File: src/rtl/sigmoid_scheduler_pkg.sv
// Shared types and constants for the sigmoid scheduler and its benches.
// Fixed-point format is Q6.11 (signed, 18 bits) unless overridden at the top.
package sigmoid_scheduler_pkg;

  localparam int unsigned QINT_BITS  = 6;
  localparam int unsigned QFRAC_BITS = 11;
  localparam int unsigned Q_BW       = QINT_BITS + QFRAC_BITS + 1;

  localparam logic signed [Q_BW-1:0] Q_ONE  = 18'sd2048;
  localparam logic signed [Q_BW-1:0] Q_HALF = 18'sd1024;

  typedef enum logic [1:0] {
    StIdle   = 2'd0,
    StLaunch = 2'd1,
    StRun    = 2'd2,
    StDone   = 2'd3
  } state_e;

  // Index width that never collapses to zero bits.
  function automatic int unsigned idx_width(input int unsigned n);
    return (n > 1) ? $clog2(n) : 1;
  endfunction

endpackage

File: src/rtl/sigmoid_scheduler_rr_arbiter.sv
// Combinational round-robin arbiter: first set request at or above pointer, with wrap.
// Kept generic so other shared activation units can reuse it.
module rr_arbiter #(
  parameter int unsigned N    = 4,
  parameter int unsigned IdxW = 2
) (
  input  logic [N-1:0]    req,
  input  logic [IdxW-1:0] pointer,
  output logic [N-1:0]    gnt,
  output logic [IdxW-1:0] idx,
  output logic            any_req
);

  logic            found;
  int unsigned     j;
  logic [IdxW-1:0] jw;

  always_comb begin
    gnt     = '0;
    idx     = '0;
    any_req = |req;
    found   = 1'b0;
    j       = 0;
    jw      = '0;
    for (int unsigned k = 0; k < N; k++) begin
      j  = (32'(pointer) + k) % N;
      jw = IdxW'(j);
      if (!found && req[jw]) begin
        found   = 1'b1;
        gnt[jw] = 1'b1;
        idx     = jw;
      end
    end
  end

endmodule

File: src/rtl/sigmoid_scheduler.sv
// Shares one multi-cycle sigmoid unit between N_REQ requesters, round-robin.
// The unit's phase is realigned by pulsing sig_rst for one cycle per operation.
module sigmoid_scheduler
  import sigmoid_scheduler_pkg::*;
#(
  parameter int unsigned QN          = 6,
  parameter int unsigned QM          = 11,
  parameter int unsigned N_REQ       = 4,
  parameter int unsigned SIG_LATENCY = 6,
  localparam int unsigned BW         = QN + QM + 1
) (
  input  logic                   clock,
  input  logic                   reset,
  input  logic [N_REQ-1:0]       req_valid,
  input  logic [N_REQ*BW-1:0]    req_operand,
  output logic [N_REQ-1:0]       req_ready,
  output logic [N_REQ-1:0]       rsp_valid,
  output logic signed [BW-1:0]   rsp_data,
  output logic                   busy,
  output logic                   sig_rst,
  output logic signed [BW-1:0]   sig_operand,
  input  logic signed [BW-1:0]   sig_result
);

  localparam int unsigned IdxW = idx_width(N_REQ);
  localparam int unsigned CntW = idx_width(SIG_LATENCY);
  localparam logic [CntW-1:0] CntLast = CntW'(SIG_LATENCY - 1);

  state_e                state_q;
  logic [IdxW-1:0]       ptr_q;
  logic [IdxW-1:0]       gnt_q;
  logic [CntW-1:0]       cnt_q;
  logic signed [BW-1:0]  op_q;

  logic [N_REQ-1:0]      gnt_oh;
  logic [IdxW-1:0]       gnt_idx;
  logic                  any_req;

  rr_arbiter #(
    .N    (N_REQ),
    .IdxW (IdxW)
  ) u_arb (
    .req     (req_valid),
    .pointer (ptr_q),
    .gnt     (gnt_oh),
    .idx     (gnt_idx),
    .any_req (any_req)
  );

  always_ff @(posedge clock) begin
    if (reset) begin
      state_q   <= StIdle;
      ptr_q     <= '0;
      gnt_q     <= '0;
      cnt_q     <= '0;
      op_q      <= '0;
      rsp_data  <= '0;
      rsp_valid <= '0;
    end else begin
      rsp_valid <= '0;
      unique case (state_q)
        StIdle: begin
          if (any_req) begin
            op_q    <= req_operand[32'(gnt_idx)*BW +: BW];
            gnt_q   <= gnt_idx;
            ptr_q   <= (32'(gnt_idx) == N_REQ - 1) ? '0 : gnt_idx + 1'b1;
            state_q <= StLaunch;
          end
        end
        StLaunch: begin
          cnt_q   <= '0;
          state_q <= StRun;
        end
        StRun: begin
          cnt_q <= cnt_q + 1'b1;
          // Sample at the fixed phase; rsp_valid is registered so it lines up with DONE.
          if (cnt_q == CntLast) begin
            rsp_data  <= sig_result;
            rsp_valid <= N_REQ'(1) << gnt_q;
            state_q   <= StDone;
          end
        end
        StDone:  state_q <= StIdle;
        default: state_q <= StIdle;
      endcase
    end
  end

  assign req_ready   = (state_q == StIdle && !reset) ? gnt_oh : '0;
  assign busy        = (state_q != StIdle);
  assign sig_rst     = reset | (state_q == StLaunch);
  assign sig_operand = op_q;

endmodule

File: config.mk
export PLATFORM = ihp-sg13g2
export DESIGN_NAME = sigmoid_scheduler
export DESIGN_NICKNAME = d
export VERILOG_FILES = /design/src/rtl/sigmoid_scheduler_pkg.sv /design/src/rtl/sigmoid_scheduler_rr_arbiter.sv /design/src/rtl/sigmoid_scheduler.sv
export SDC_FILE = /design/constraint.sdc
export NUM_CORES = 1
export LEC_CHECK = 0
export ABC_AREA = 1
export BUFFER_PORTS_ARGS = -buffer_cell sg13g2_buf_2
export CAP_MARGIN = 5
export CORE_ASPECT_RATIO = 1.75
export CORE_MARGIN = 25
export CORE_UTILIZATION = 30
export DETAILED_ROUTE_END_ITERATION = 10
export GPL_TIMING_DRIVEN = 0
export PLACE_DENSITY = 0.59
export SETUP_SLACK_MARGIN = 0.05
export SYNTH_ARGS = -nofsm -noshare
export SYNTH_HDL_FRONTEND = slang
export SYNTH_SLANG_ARGS = --single-unit
File: constraint.sdc
create_clock -name clock -period 2.8 [get_ports clock]
set_input_delay 0.28 -clock clock [delete_from_list [all_inputs] [get_ports clock]]
set_output_delay 0.28 -clock clock [all_outputs]
set_load 0.005 [all_outputs]
-- After elaboration in Yosys (flattened, before gate mapping)
Cells that the tools add are included.
- multiply operators: 1
- bitwise operators: 6
- muxes and demuxes: 33
- shift-type cells: 2
- add/sub/neg operators: 5
- $lt $le $gt $ge: 8
- equal/unequal tests: 7
- reductions and logical operators: 20
- operators by type and width (kind ; number):
    $shiftx A72 B8 Y18 ; 1
    $mux W4 ; 5
    $mux W2 ; 7
    $lt A2 B3 Y1 const B ; 4
    $or A4 B4 Y4 ; 3
    $mux W1 ; 11
    $bmux W1 S2 ; 4
    $demux W1 S2 ; 4
    $ge A2 B1 Y1 const B ; 4
    $logic_and A1 B1 Y1 ; 8
    $pmux W2 S4 ; 1
    $eq A2 B2 Y1 const B ; 3
    $mul A2 B4 Y6 const B ; 1
    $pmux W3 S2 ; 1
    $reduce_and A2 Y1 ; 3
    $add A2 B1 Y2 const B ; 2
    $add A2 B2 Y2 const B ; 2
    $logic_not A1 Y1 ; 4
    $ne A2 B2 Y1 const B ; 2
    $reduce_bool A2 Y1 ; 2
    $reduce_or A4 Y1 ; 1
    $shl A1 B2 Y4 const A ; 1
    $add A3 B1 Y3 const B ; 1
    $eq A3 B3 Y1 const B ; 1
    other kinds (5) ; 6
- word-level logic and storage cells: 89
- flip-flop bits (word level): 49
- bits of input ports: 96

-- Depth between registers and ports, before layout
Gate-level depths: netlist (run 1).
- depth after elaboration: 14
- depth in mapped cells: 18
- depth with buffers taken out: 14

-- Cells and area by module
From an unflattened synthesis (run 1), not the netlist that was laid out.
- cell total of the unflattened synthesis: 514
- area, all modules: 6359.5 um^2
- by module, submodules not included (module ; area an instance (um^2) ; instances ; cells each):
    sigmoid_scheduler ; 5682.7 ; 1 ; 437
    rr_arbiter ; 676.8 ; 1 ; 77

-- Worst setup path before layout (run 1)
No wires, ideal clock.
- path kind: flip-flop to output port
- start: reg ptr_q[0]
- end: out req_ready[1]
- data arrival time: 1.170 ns
- path buffers: 3
- path slack: 1.350 ns
- cell stages (with the launch flop): 12
- cells stage by stage: dfrbpq_1 > buf_16 > nor2_2 > nor2_2 > nand2_2 > nand3_1 > nor2_1 > nor2_2 > buf_8 > buf_4 > o21ai_1 > nor2b_1
- word-level cells in the longest chain between the ends: 13
- elaborated cells on any way between the ends: 48
- those cells by class: add/sub (3); order compare (8); mux (24); bitwise (3); reduce/logical (10)
- ends and longest elaborated chain (element ; line ; RTL):
    start, declared ; sigmoid_scheduler.sv:30 ; logic [IdxW-1:0] ptr_q;
    start signal, assigned ; sigmoid_scheduler.sv:66 ; ptr_q <= (32'(gnt_idx) == N_REQ - 1) ? '0 : gnt_idx + 1'b1;
    branches (longest 11 deep; another with $lt A2 B3 Y1) ; n/a ;
    $mux W4 * ; sigmoid_scheduler_rr_arbiter.sv:28 ; if (!found && req[jw]) begin
    $mux W4 * ; sigmoid_scheduler.sv:89 ; assign req_ready = (state_q == StIdle && !reset) ? gnt_oh : '0;
    end, declared ; sigmoid_scheduler.sv:16 ; output logic [N_REQ-1:0] req_ready,
Mark *: on every way between the ends. The select of a mux whose other input is x is not followed.

-- Worst setup path in the final report (run 1)
- start: reg ptr_q[0]
- end: out req_ready[3]
Same word-level chain as after synthesis.

==> flow_summary.yaml, run 1 <==
run_status:
  outcome: "finished, final reports clean"
routing:
  drt-initial-drc-count: 240
  final_antenna_net_count: 0
  drt-metal2-wl_mm: 9.72
  num_vias: 3701
  wl_metal4_um: 524
  firstDrtPassIters: 4
  via_per_inst: 5.19
  wl_per_cell_um: 27.0
  drc: 0
  wl_metal3_mm: 8.99
  wl_mm: 19.2
synth:
  synth_top_area_share_pct: 38.0
  seq_area_frac_synth_pct: 38.0
  synth.area.top_cells: "dfrbpq_1 (38%), nand3_1 (8.7%), inv_1 (7.1%)"
  synth.distinct_cells: 28
  ys_seq_elements: 49
  postSynthAreaPerCell_um2: 13.2
  synth_top_cell_by_area: "dfrbpq_1"
  yosys_warnings: 1
  synthCells: 480
  netlist_area_um2: 6320
power_and_ir_drop:
  pwr-share-clk_pct: 13.5
  total_leakage_power_uw: 0.800
  p_comb_share_pct: 50.3
  irDropWorstVdd_mv: 6.12
  switching_share_pct: 34.6
  cellPowerDensity_nw_per_um2: 387
  p_switching_uw: 1130
  seqPwrFrac_pct: 36.2
  p_int_uw: 2130
final_layout:
  drive_gt1_share_pct: 32.0
  final-seq-area_um2: 2400
  nNetsFinal: 804
  multi_input_area_um2: 3010
  syn2layout_area_growth_pct: 32.9
  instances_no_fill: 713
  n_antenna_cell: 0
  nFillCells: 1359
timing:
  hold_viol_final: 0
  maxSlewHeadroom_pct: 90.4
  setup_violations: 0
  rsz0062_at_grt: "false"
  fmax_mhz: 404
  min_period_ns: 2.48
  worst_pin_slew_ns: 0.242
  clock_skew_ns: 0.00320
  drv_fanout: 0
  drv_slew: 0
  tns_ns: 0
  fin_crit_sh_pct: 88.4
die:
  coreArea_um2: 20600
  start_util_pct: 30.7
  fp.dieH_um: 242
  pin_count: 142
  rows: 50
  fp.dieW_um: 160
  die-area_um2: 38700
  taps: 0
placement:
  io_buffers: 140
  dp_cells: 697
  gp_congestion: 0.591
  place_hpwl_mm: 16.7
critical_path:
  crit_buf_inv: 9
  slowest_stage: "dfrbpq_1"
  cp.required_ns: 2.52
  cp.arrival_ns: 2.20
  max_stage_delay_ns: 0.27
  path_max_fanout: 8
  criticalPathCategory: "reg2out"
  r2r_start: "ptr_q[0]$_SDFFE_PP0P_"
  critPathLaunchType: "flip-flop"
  endpoint_kind: "output pin"
  critical_path.top_delay_family: "buffers and inverters"
  crit_path_frequent_cell: "nand2_2"
  critical_path.cell_chain: "buf_16 -> buf_1 -> nor2_2 -> nor3_1 -> nor2_1 -> nand2_2 -> nand2_2 -> nand2_2 -> buf_8 -> buf_1 -> nand2_2 -> buf_8 -> buf_2 -> buf_16 -> inv_1 -> nor3_1 -> buf_2"
  worstSetupStartpoint: "ptr_q[0]$_SDFFE_PP0P_"
grt:
  grt_pass1_vias: 3894
  grt_antenna_before_repair: 0
  grtUsageTotal_pct: 6.68
  grt_pass1_wl_mm: 28.1
  grt_max_degree: 9
  grt_remaining_overflow: 0
clock_tree:
  cts_tree: "done"
  cts_hold_buf: 0
  ctsHtreeMaxLevel: 3
  clk_pin_slew_ns: 0.03
  cts_num_sinks: 49
  clkLatencyLatePin_ns: 0.18
  cts_made_buffers: 9
  clockBufferDepth: 2
  clockRootBuffer: "buf_8"
hold_path:
  hp-class: "reg2reg"
  worstHoldStart: "state_q[0]$_SDFFE_PP0P_"
run:
  cap_violations: 0
kinds of logic (layout without fill, tap and decap cells):
| logic type | Yosys count | in the layout | synth area share (%) |
|---|---|---|---|
| AND/OR/NAND/NOR | 255 | 255 | 38.5 |
| buffers and inverters | 113 | 298 | 14.4 |
| AO/OA/AOI/OAI | 61 | 61 | 8.81 |
| flip-flops | 49 | 49 | 38.0 |
| other | 1 | 49 | 0.115 |
| XOR/XNOR | 1 | 1 | 0.229 |
cells in the mapped netlist (all sizes together):
library cell,n
dfrbpq,49
a21oi,34
nand3,61
o21ai,25
nor3,9
nor2b,37
nand3b,18
nor2,25
xor2,1
tiehi,1
nand4,1
buf,28
nand2,79
inv,85
nand2b,20
a22oi,2
nor4,5
routing by layer:
layer	GRT usage [%]	share of wire, %	vias up
Metal5	0	0	-
Metal4	0.140	2.7	0
Metal3	10.8	47	70
Metal2	16.4	51	1664
Metal1	-	-	1967
flip-flops by register name, indices dropped and copies added (netlist names):
register and count:
rsp_data 18, sig_operand 18, cnt_q 3, state_q 2, ptr_q 2, rsp_valid 4
gnt_q 2
metrics by stage:
step,util (%),worst slack [ns],total power (uW),hold slack [ns],area (um2)
finish,40.8,0.324,3250,0.277,8410
global route,40.8,0.0828,3460,0.297,8410
CTS,40.8,0.115,3280,0.277,8400
detailed placement,39.6,0.219,2830,0.266,8150
global placement,38.6,1.06,2680,0.260,7940
floorplan,-,1.35,2300,0.248,6670
timing repair:
| action | CTS | global route |
|---|---|---|
| resized for setup | 0 | 1 |
| setup buffers | 0 | 0 |
| setup endpoints to repair | 0 | 7 |
cells in the final DEF (no fill, tap or decap), types with 13 or more instances in the layout:
cell type / n
nand2b_1: 13
nor2b_2: 29
buf_8: 14
a21oi_1: 34
buf_2: 146
inv_1: 90
dfrbpq_1: 49
tiehi: 49
nand3_1: 61
o21ai_1: 25
nand2_1: 62
buf_1: 40
nand3b_1: 18
nor2_1: 19
nand2_2: 17
final cells by class:
type	count	area share, %
inverters	85	5.72
plain buffers	28	5.12
clock inverters	7	0.453
flip-flops and latches	49	28.6
clock buffers	9	2.53
multi-input cells	317	35.8
tie cells	49	4.23
repair buffers	169	17.6
worst reg2reg max path, delay by kind of cell, from the launching register on:
kind	cells	stage delay (ns)
DFF	1	0.27
and+or+nand+nor	11	0.98
buffers and inverters	8	1.10
path summary, 6_finish.rpt:
kind                                 end  cells after the start  slack [ns]
min              state_q[0]$_SDFFE_PP0P_                      1        0.28
max reg2reg  sig_operand[7]$_SDFFE_PP0P_                     19        0.36
min reg2reg      state_q[0]$_SDFFE_PP0P_                      1        0.28
max                         req_ready[3]                     17        0.32
power groups by stage:
| stage | Sequential [uW] | Combinational, uW | Clock [uW] |
|---|---|---|---|
| 5_1_grt | 1190 | 1800 | 475 |
| 2_1_floorplan | 1180 | 1120 | 0 |
| 3_3_place_gp | 1180 | 1500 | 0 |
| 4_1_cts | 1180 | 1650 | 448 |
| 3_5_place_dp | 1190 | 1640 | 0 |
| 6_report | 1180 | 1640 | 439 |
(Power assumes the default switching activity.)
==> run 2: changes to the inputs <==
Settings changed: CORE_MARGIN 25 to unset.
==> run 2 against run 1 <==
Effect of this change:
- first-iteration DRC count is 31% lower
- critical path depth unchanged
- cell area is the same
- critical endpoint unchanged
==> flow_summary.yaml, run 2 (synthesis results as in run 1) <==
critical_path:
  endpoint_kind: "output pin"
  cp.required_ns: 2.52
  criticalPathCategory: "reg2out"
  crit_path_frequent_cell: "nand2_2"
  critical_path.cell_chain: "buf_16 -> buf_1 -> nor2_2 -> nor3_1 -> nor2_1 -> nand2_2 -> nand2_2 -> nand2_2 -> buf_8 -> buf_1 -> nand2_2 -> buf_8 -> buf_2 -> buf_16 -> inv_1 -> nor3_1 -> buf_2"
  slowest_stage: "dfrbpq_1"
  cp.arrival_ns: 2.18
  critPathLaunchType: "flip-flop"
  max_stage_delay_ns: 0.26
  critical_path.top_delay_family: "buffers and inverters"
  crit_buf_inv: 9
  path_max_fanout: 8
power_and_ir_drop:
  seqPwrFrac_pct: 36.4
  switching_share_pct: 34.1
  p_int_uw: 2130
  p_switching_uw: 1100
  irDropWorstVdd_mv: 10.9
  total_leakage_power_uw: 0.802
  cellPowerDensity_nw_per_um2: 384
  p_comb_share_pct: 50.3
  pwr-share-clk_pct: 13.3
timing:
  clock_skew_ns: 0.00414
  drv_fanout: 0
  min_period_ns: 2.46
  fin_crit_sh_pct: 87.9
  holdWs_ns: 0.280
  worst_pin_slew_ns: 0.242
  tns_ns: 0
  maxSlewHeadroom_pct: 90.4
  drv_slew: 0
  fmax_mhz: 406
  setup_violations: 0
  rsz0062_at_grt: "false"
  hold_viol_final: 0
placement:
  io_buffers: 140
  gp_congestion: 0.590
  place_hpwl_mm: 15.6
  postPlaceCellArea_um2: 8150
routing:
  num_vias: 3791
  via_per_inst: 5.32
  firstDrtPassIters: 4
  wl_mm: 18.1
  drc: 0
  wl_per_cell_um: 25.4
  drt-initial-drc-count: 165
  final_antenna_net_count: 0
final_layout:
  mostFrequentLayoutCells: "buf_2 (146), inv_1 (90), nand2_1 (62), nand3_1 (61)"
  final_area_um2: 8410
  nNetsFinal: 804
  n_antenna_cell: 0
  drive_gt1_share_pct: 32.0
  layout_commonest_cell: "buf_2"
  syn2layout_area_growth_pct: 32.9
die:
  fp.dieH_um: 227
  pin_count: 142
  die-area_um2: 32900
  coreArea_um2: 20700
  start_util_pct: 30.6
  fp.dieW_um: 145
  taps: 0
  rows: 50
grt:
  grtUsageTotal_pct: 7.49
  grt_pass1_vias: 3864
  grt_max_degree: 9
  grt_antenna_before_repair: 0
  grt_remaining_overflow: 0
  grt_pass1_wl_mm: 26.9
hold_path:
  hp-class: "reg2reg"
run_status:
  outcome: "finished, final reports clean"
clock_tree:
  clockRootBuffer: "buf_8"
  cts_tree: "done"
  clk_pin_slew_ns: 0.03
  cts_num_sinks: 49
  clkLatencyLatePin_ns: 0.18
  cts_hold_buf: 0
  cts_made_buffers: 9
  post-cts-setup-buffer-count: 0
  ctsHtreeMaxLevel: 3
  clockBufferDepth: 2
run:
  cap_violations: 0
## run 2: cell counts in the layout (fill, tap and decap cells not counted)
Identical to the previous run, type by type.
## run 2: layout make-up
class	instances	area, um2
Buffer	28	430
Clock inverter	7	38.1
Tie cell	49	356
Inverter	85	481
Clock buffer	9	212
Sequential cell	49	2400
Timing Repair Buffer	169	1480
Fill cell	1379	12300
Multi-Input combinational cell	317	3010
## run 2: worst paths after layout
kind                                                    end  slack (ns)  depth (start not counted)                     from
worst max-delay path                           req_ready[3]        0.34                         17    ptr_q[0]$_SDFFE_PP0P_
worst min-delay path                state_q[0]$_SDFFE_PP0P_        0.28                          1  state_q[0]$_SDFFE_PP0P_
worst max register to register  sig_operand[7]$_SDFFE_PP0P_        0.37                         19    ptr_q[0]$_SDFFE_PP0P_
worst min register to register      state_q[0]$_SDFFE_PP0P_        0.28                          1  state_q[0]$_SDFFE_PP0P_
## run 2: through the flow
step,cells,setup WS [ns],total power [uW],utilization [%]
4_1_cts,713,0.159,3270,40.6
3_3_place_gp,668,1.02,2680,38.4
2_1_floorplan,528,1.35,2300,-
6_report,713,0.339,3230,40.6
3_5_place_dp,697,0.257,2830,39.4
5_1_grt,713,0.134,3440,40.6
## run 2: what timing repair did
action | CTS | global route
setup endpoints to repair | 0 | 1
gates resized for setup | 0 | 1
endpoints found under the hold margin | 0 | 0
## run 2: routing by layer
layer / up-vias / part of all wire (%) / track usage (%) / routed length, um
Metal2: 1727 / 53 / 19.9 / 9590
Metal3: 97 / 43 / 11.2 / 7790
Metal4: 0 / 3.9 / 0 / 701
Metal5: - / 0 / 0 / 0
Metal1: 1967 / - / - / -
## run 2: power by group through the flow
stage	logic (uW)	registers [uW]	clock network, uW
global placement	1500	1190	0
global route	1790	1190	470
CTS	1640	1180	447
finish	1620	1180	429
floorplan	1120	1180	0
detailed placement	1640	1190	0
==> run 3: changes to the inputs <==
Settings changed: SLEW_MARGIN set to 15.
Clock period 2.8 ns to 3 ns, I/O delays scaled along.
==> run 3 against run 2 <==
Effect of this change:
- combinational power fell by 6%
- sequential cell count did not move
- cell area barely moved
- critical path type unchanged
- routed wire length rose by 0.17%
- non-clock buffer count did not move
- clock skew barely moved
- sequential power fell by 7%
- cell count did not move
- first-iteration DRC count did not move
- critical path depth did not move
- largest cell class unchanged
- register-to-register slack improved by 0.09 ns
- hold slack barely moved
==> flow_summary.yaml, run 3 (synthesis results as in run 1) <==
clock_tree:
  clkLatencyLatePin_ns: 0.18
  cts_tree: "done"
  cts_hold_buf: 0
  clk_pin_slew_ns: 0.03
  clockRootBuffer: "buf_8"
  ctsHtreeMaxLevel: 3
  cts_made_buffers: 9
  post-cts-setup-buffer-count: 0
  cts_num_sinks: 49
  post_cts_resize_count: 0
  clockBufferDepth: 2
grt:
  grt_max_degree: 9
  grt_antenna_before_repair: 0
  grt_pass1_wl_mm: 26.9
  grt_remaining_overflow: 0
  grt_pass1_vias: 3864
  grtUsageTotal_pct: 7.49
timing:
  finalWorstSetupSlack_ns: 0.401
  drv_slew: 0
  setup_violations: 0
  clock_skew_ns: 0.00415
  rsz0062_at_grt: "false"
  worst_pin_slew_ns: 0.304
  tns_ns: 0
  min_period_ns: 2.60
  fin_crit_sh_pct: 86.6
  hold_viol_final: 0
  maxSlewHeadroom_pct: 87.9
  fmax_mhz: 385
  drv_fanout: 0
final_layout:
  layout_commonest_cell: "buf_2"
  mostFrequentLayoutCells: "buf_2 (145), inv_1 (90), nand2_1 (62), nand3_1 (61)"
  final_area_um2: 8400
  nFillCells: 1379
  nNetsFinal: 804
  syn2layout_area_growth_pct: 32.9
  drive_gt1_share_pct: 31.8
  instances_no_fill: 713
  n_antenna_cell: 0
routing:
  wl_metal4_um: 539
  highest_layer: "Metal4"
  drc: 0
  firstDrtPassIters: 4
  drt-metal2-wl_mm: 9.80
  wl_per_cell_um: 25.4
  drt-initial-drc-count: 165
  wl_mm: 18.1
  via_per_inst: 5.34
  final_antenna_net_count: 0
  num_vias: 3807
  wl_metal3_mm: 7.77
critical_path:
  worst-r2r-setup-slack_ns: 0.46
  cp.required_ns: 2.70
  critPathLaunchType: "flip-flop"
  slowest_stage: "dfrbpq_1"
  max_stage_delay_ns: 0.26
  endpoint_kind: "output pin"
  worstSetupStartpoint: "ptr_q[0]$_SDFFE_PP0P_"
  crit_path_frequent_cell: "nand2_2"
  crit_buf_inv: 9
  path_max_fanout: 8
  critical_path.top_delay_family: "buffers and inverters"
  cp.arrival_ns: 2.30
  r2r_start: "ptr_q[0]$_SDFFE_PP0P_"
  critical_path.cell_chain: "buf_16 -> buf_1 -> xor2_1 -> nand2_2 -> nand2_2 -> nand2_2 -> nand2_2 -> nand2_2 -> buf_8 -> buf_1 -> nand2_2 -> buf_8 -> buf_1 -> buf_16 -> inv_1 -> nor3_1 -> buf_2"
  criticalPathCategory: "reg2out"
placement:
  place_hpwl_mm: 15.6
  postPlaceCellArea_um2: 8150
  place_ws_ns: 0.457
  io_buffers: 140
  dp_cells: 697
  gp_congestion: 0.590
die:
  start_util_pct: 30.6
  pin_count: 142
  die-area_um2: 32900
  fp.dieW_um: 145
  fp.dieH_um: 227
  coreArea_um2: 20700
  rows: 50
  taps: 0
power_and_ir_drop:
  irDropWorstVdd_mv: 10.1
  total_leakage_power_uw: 0.802
  cellPowerDensity_nw_per_um2: 359
hold_path:
  hp-class: "reg2reg"
  worstHoldStart: "state_q[0]$_SDFFE_PP0P_"
run_status:
  outcome: "finished, final reports clean"
run:
  cap_violations: 0
## run 3: cell types whose count changed in the layout (fill, tap and decap cells not counted)
cell   change
buf_1      +1
buf_2      -1
## run 3: path summary, 6_finish.rpt
path,end,depth (start not counted)
min reg2reg,state_q[0]$_SDFFE_PP0P_,1
min,state_q[0]$_SDFFE_PP0P_,1
max reg2reg,sig_operand[7]$_SDFFE_PP0P_,19
max,req_ready[3],17
## run 3: layout make-up
cell class / count / area (um2) / share of cell area (%)
Clock inverter: 7 / 38.1 / 0.453
Clock buffer: 9 / 212 / 2.53
Tie cell: 49 / 356 / 4.23
Buffer: 28 / 430 / 5.12
Multi-Input combinational cell: 317 / 3010 / 35.8
Sequential cell: 49 / 2400 / 28.6
Timing Repair Buffer: 169 / 1480 / 17.6
Inverter: 85 / 481 / 5.72
## run 3: report_power, final
| group | switching [uW] | internal [uW] |
|---|---|---|
| Clock | 172 | 228 |
| Combinational | 816 | 705 |
| Sequential | 45.3 | 1050 |
| Total | 1030 | 1990 |
## run 3: worst register-to-register path: cells and delay by family (launching register included)
| family | cells | stage delay, ns |
|---|---|---|
| buf+inv | 8 | 1.18 |
| flops | 1 | 0.26 |
| simple gates | 11 | 1.00 |
## run 3: per-layer routing
layer   up-vias  track usage, %
Metal5        -               0
Metal4        0               0
Metal3       88            11.2
Metal2     1751            19.9
Metal1     1968               -
## run 3: stage by stage
step	total power, uW	util [%]	hold WS (ns)
after CTS	3050	40.6	0.282
after detailed placement	2640	39.4	0.272
after global placement	2500	38.4	0.259
after global routing	3220	40.6	0.297
after floorplan	2140	-	0.248
final	3020	40.6	0.280
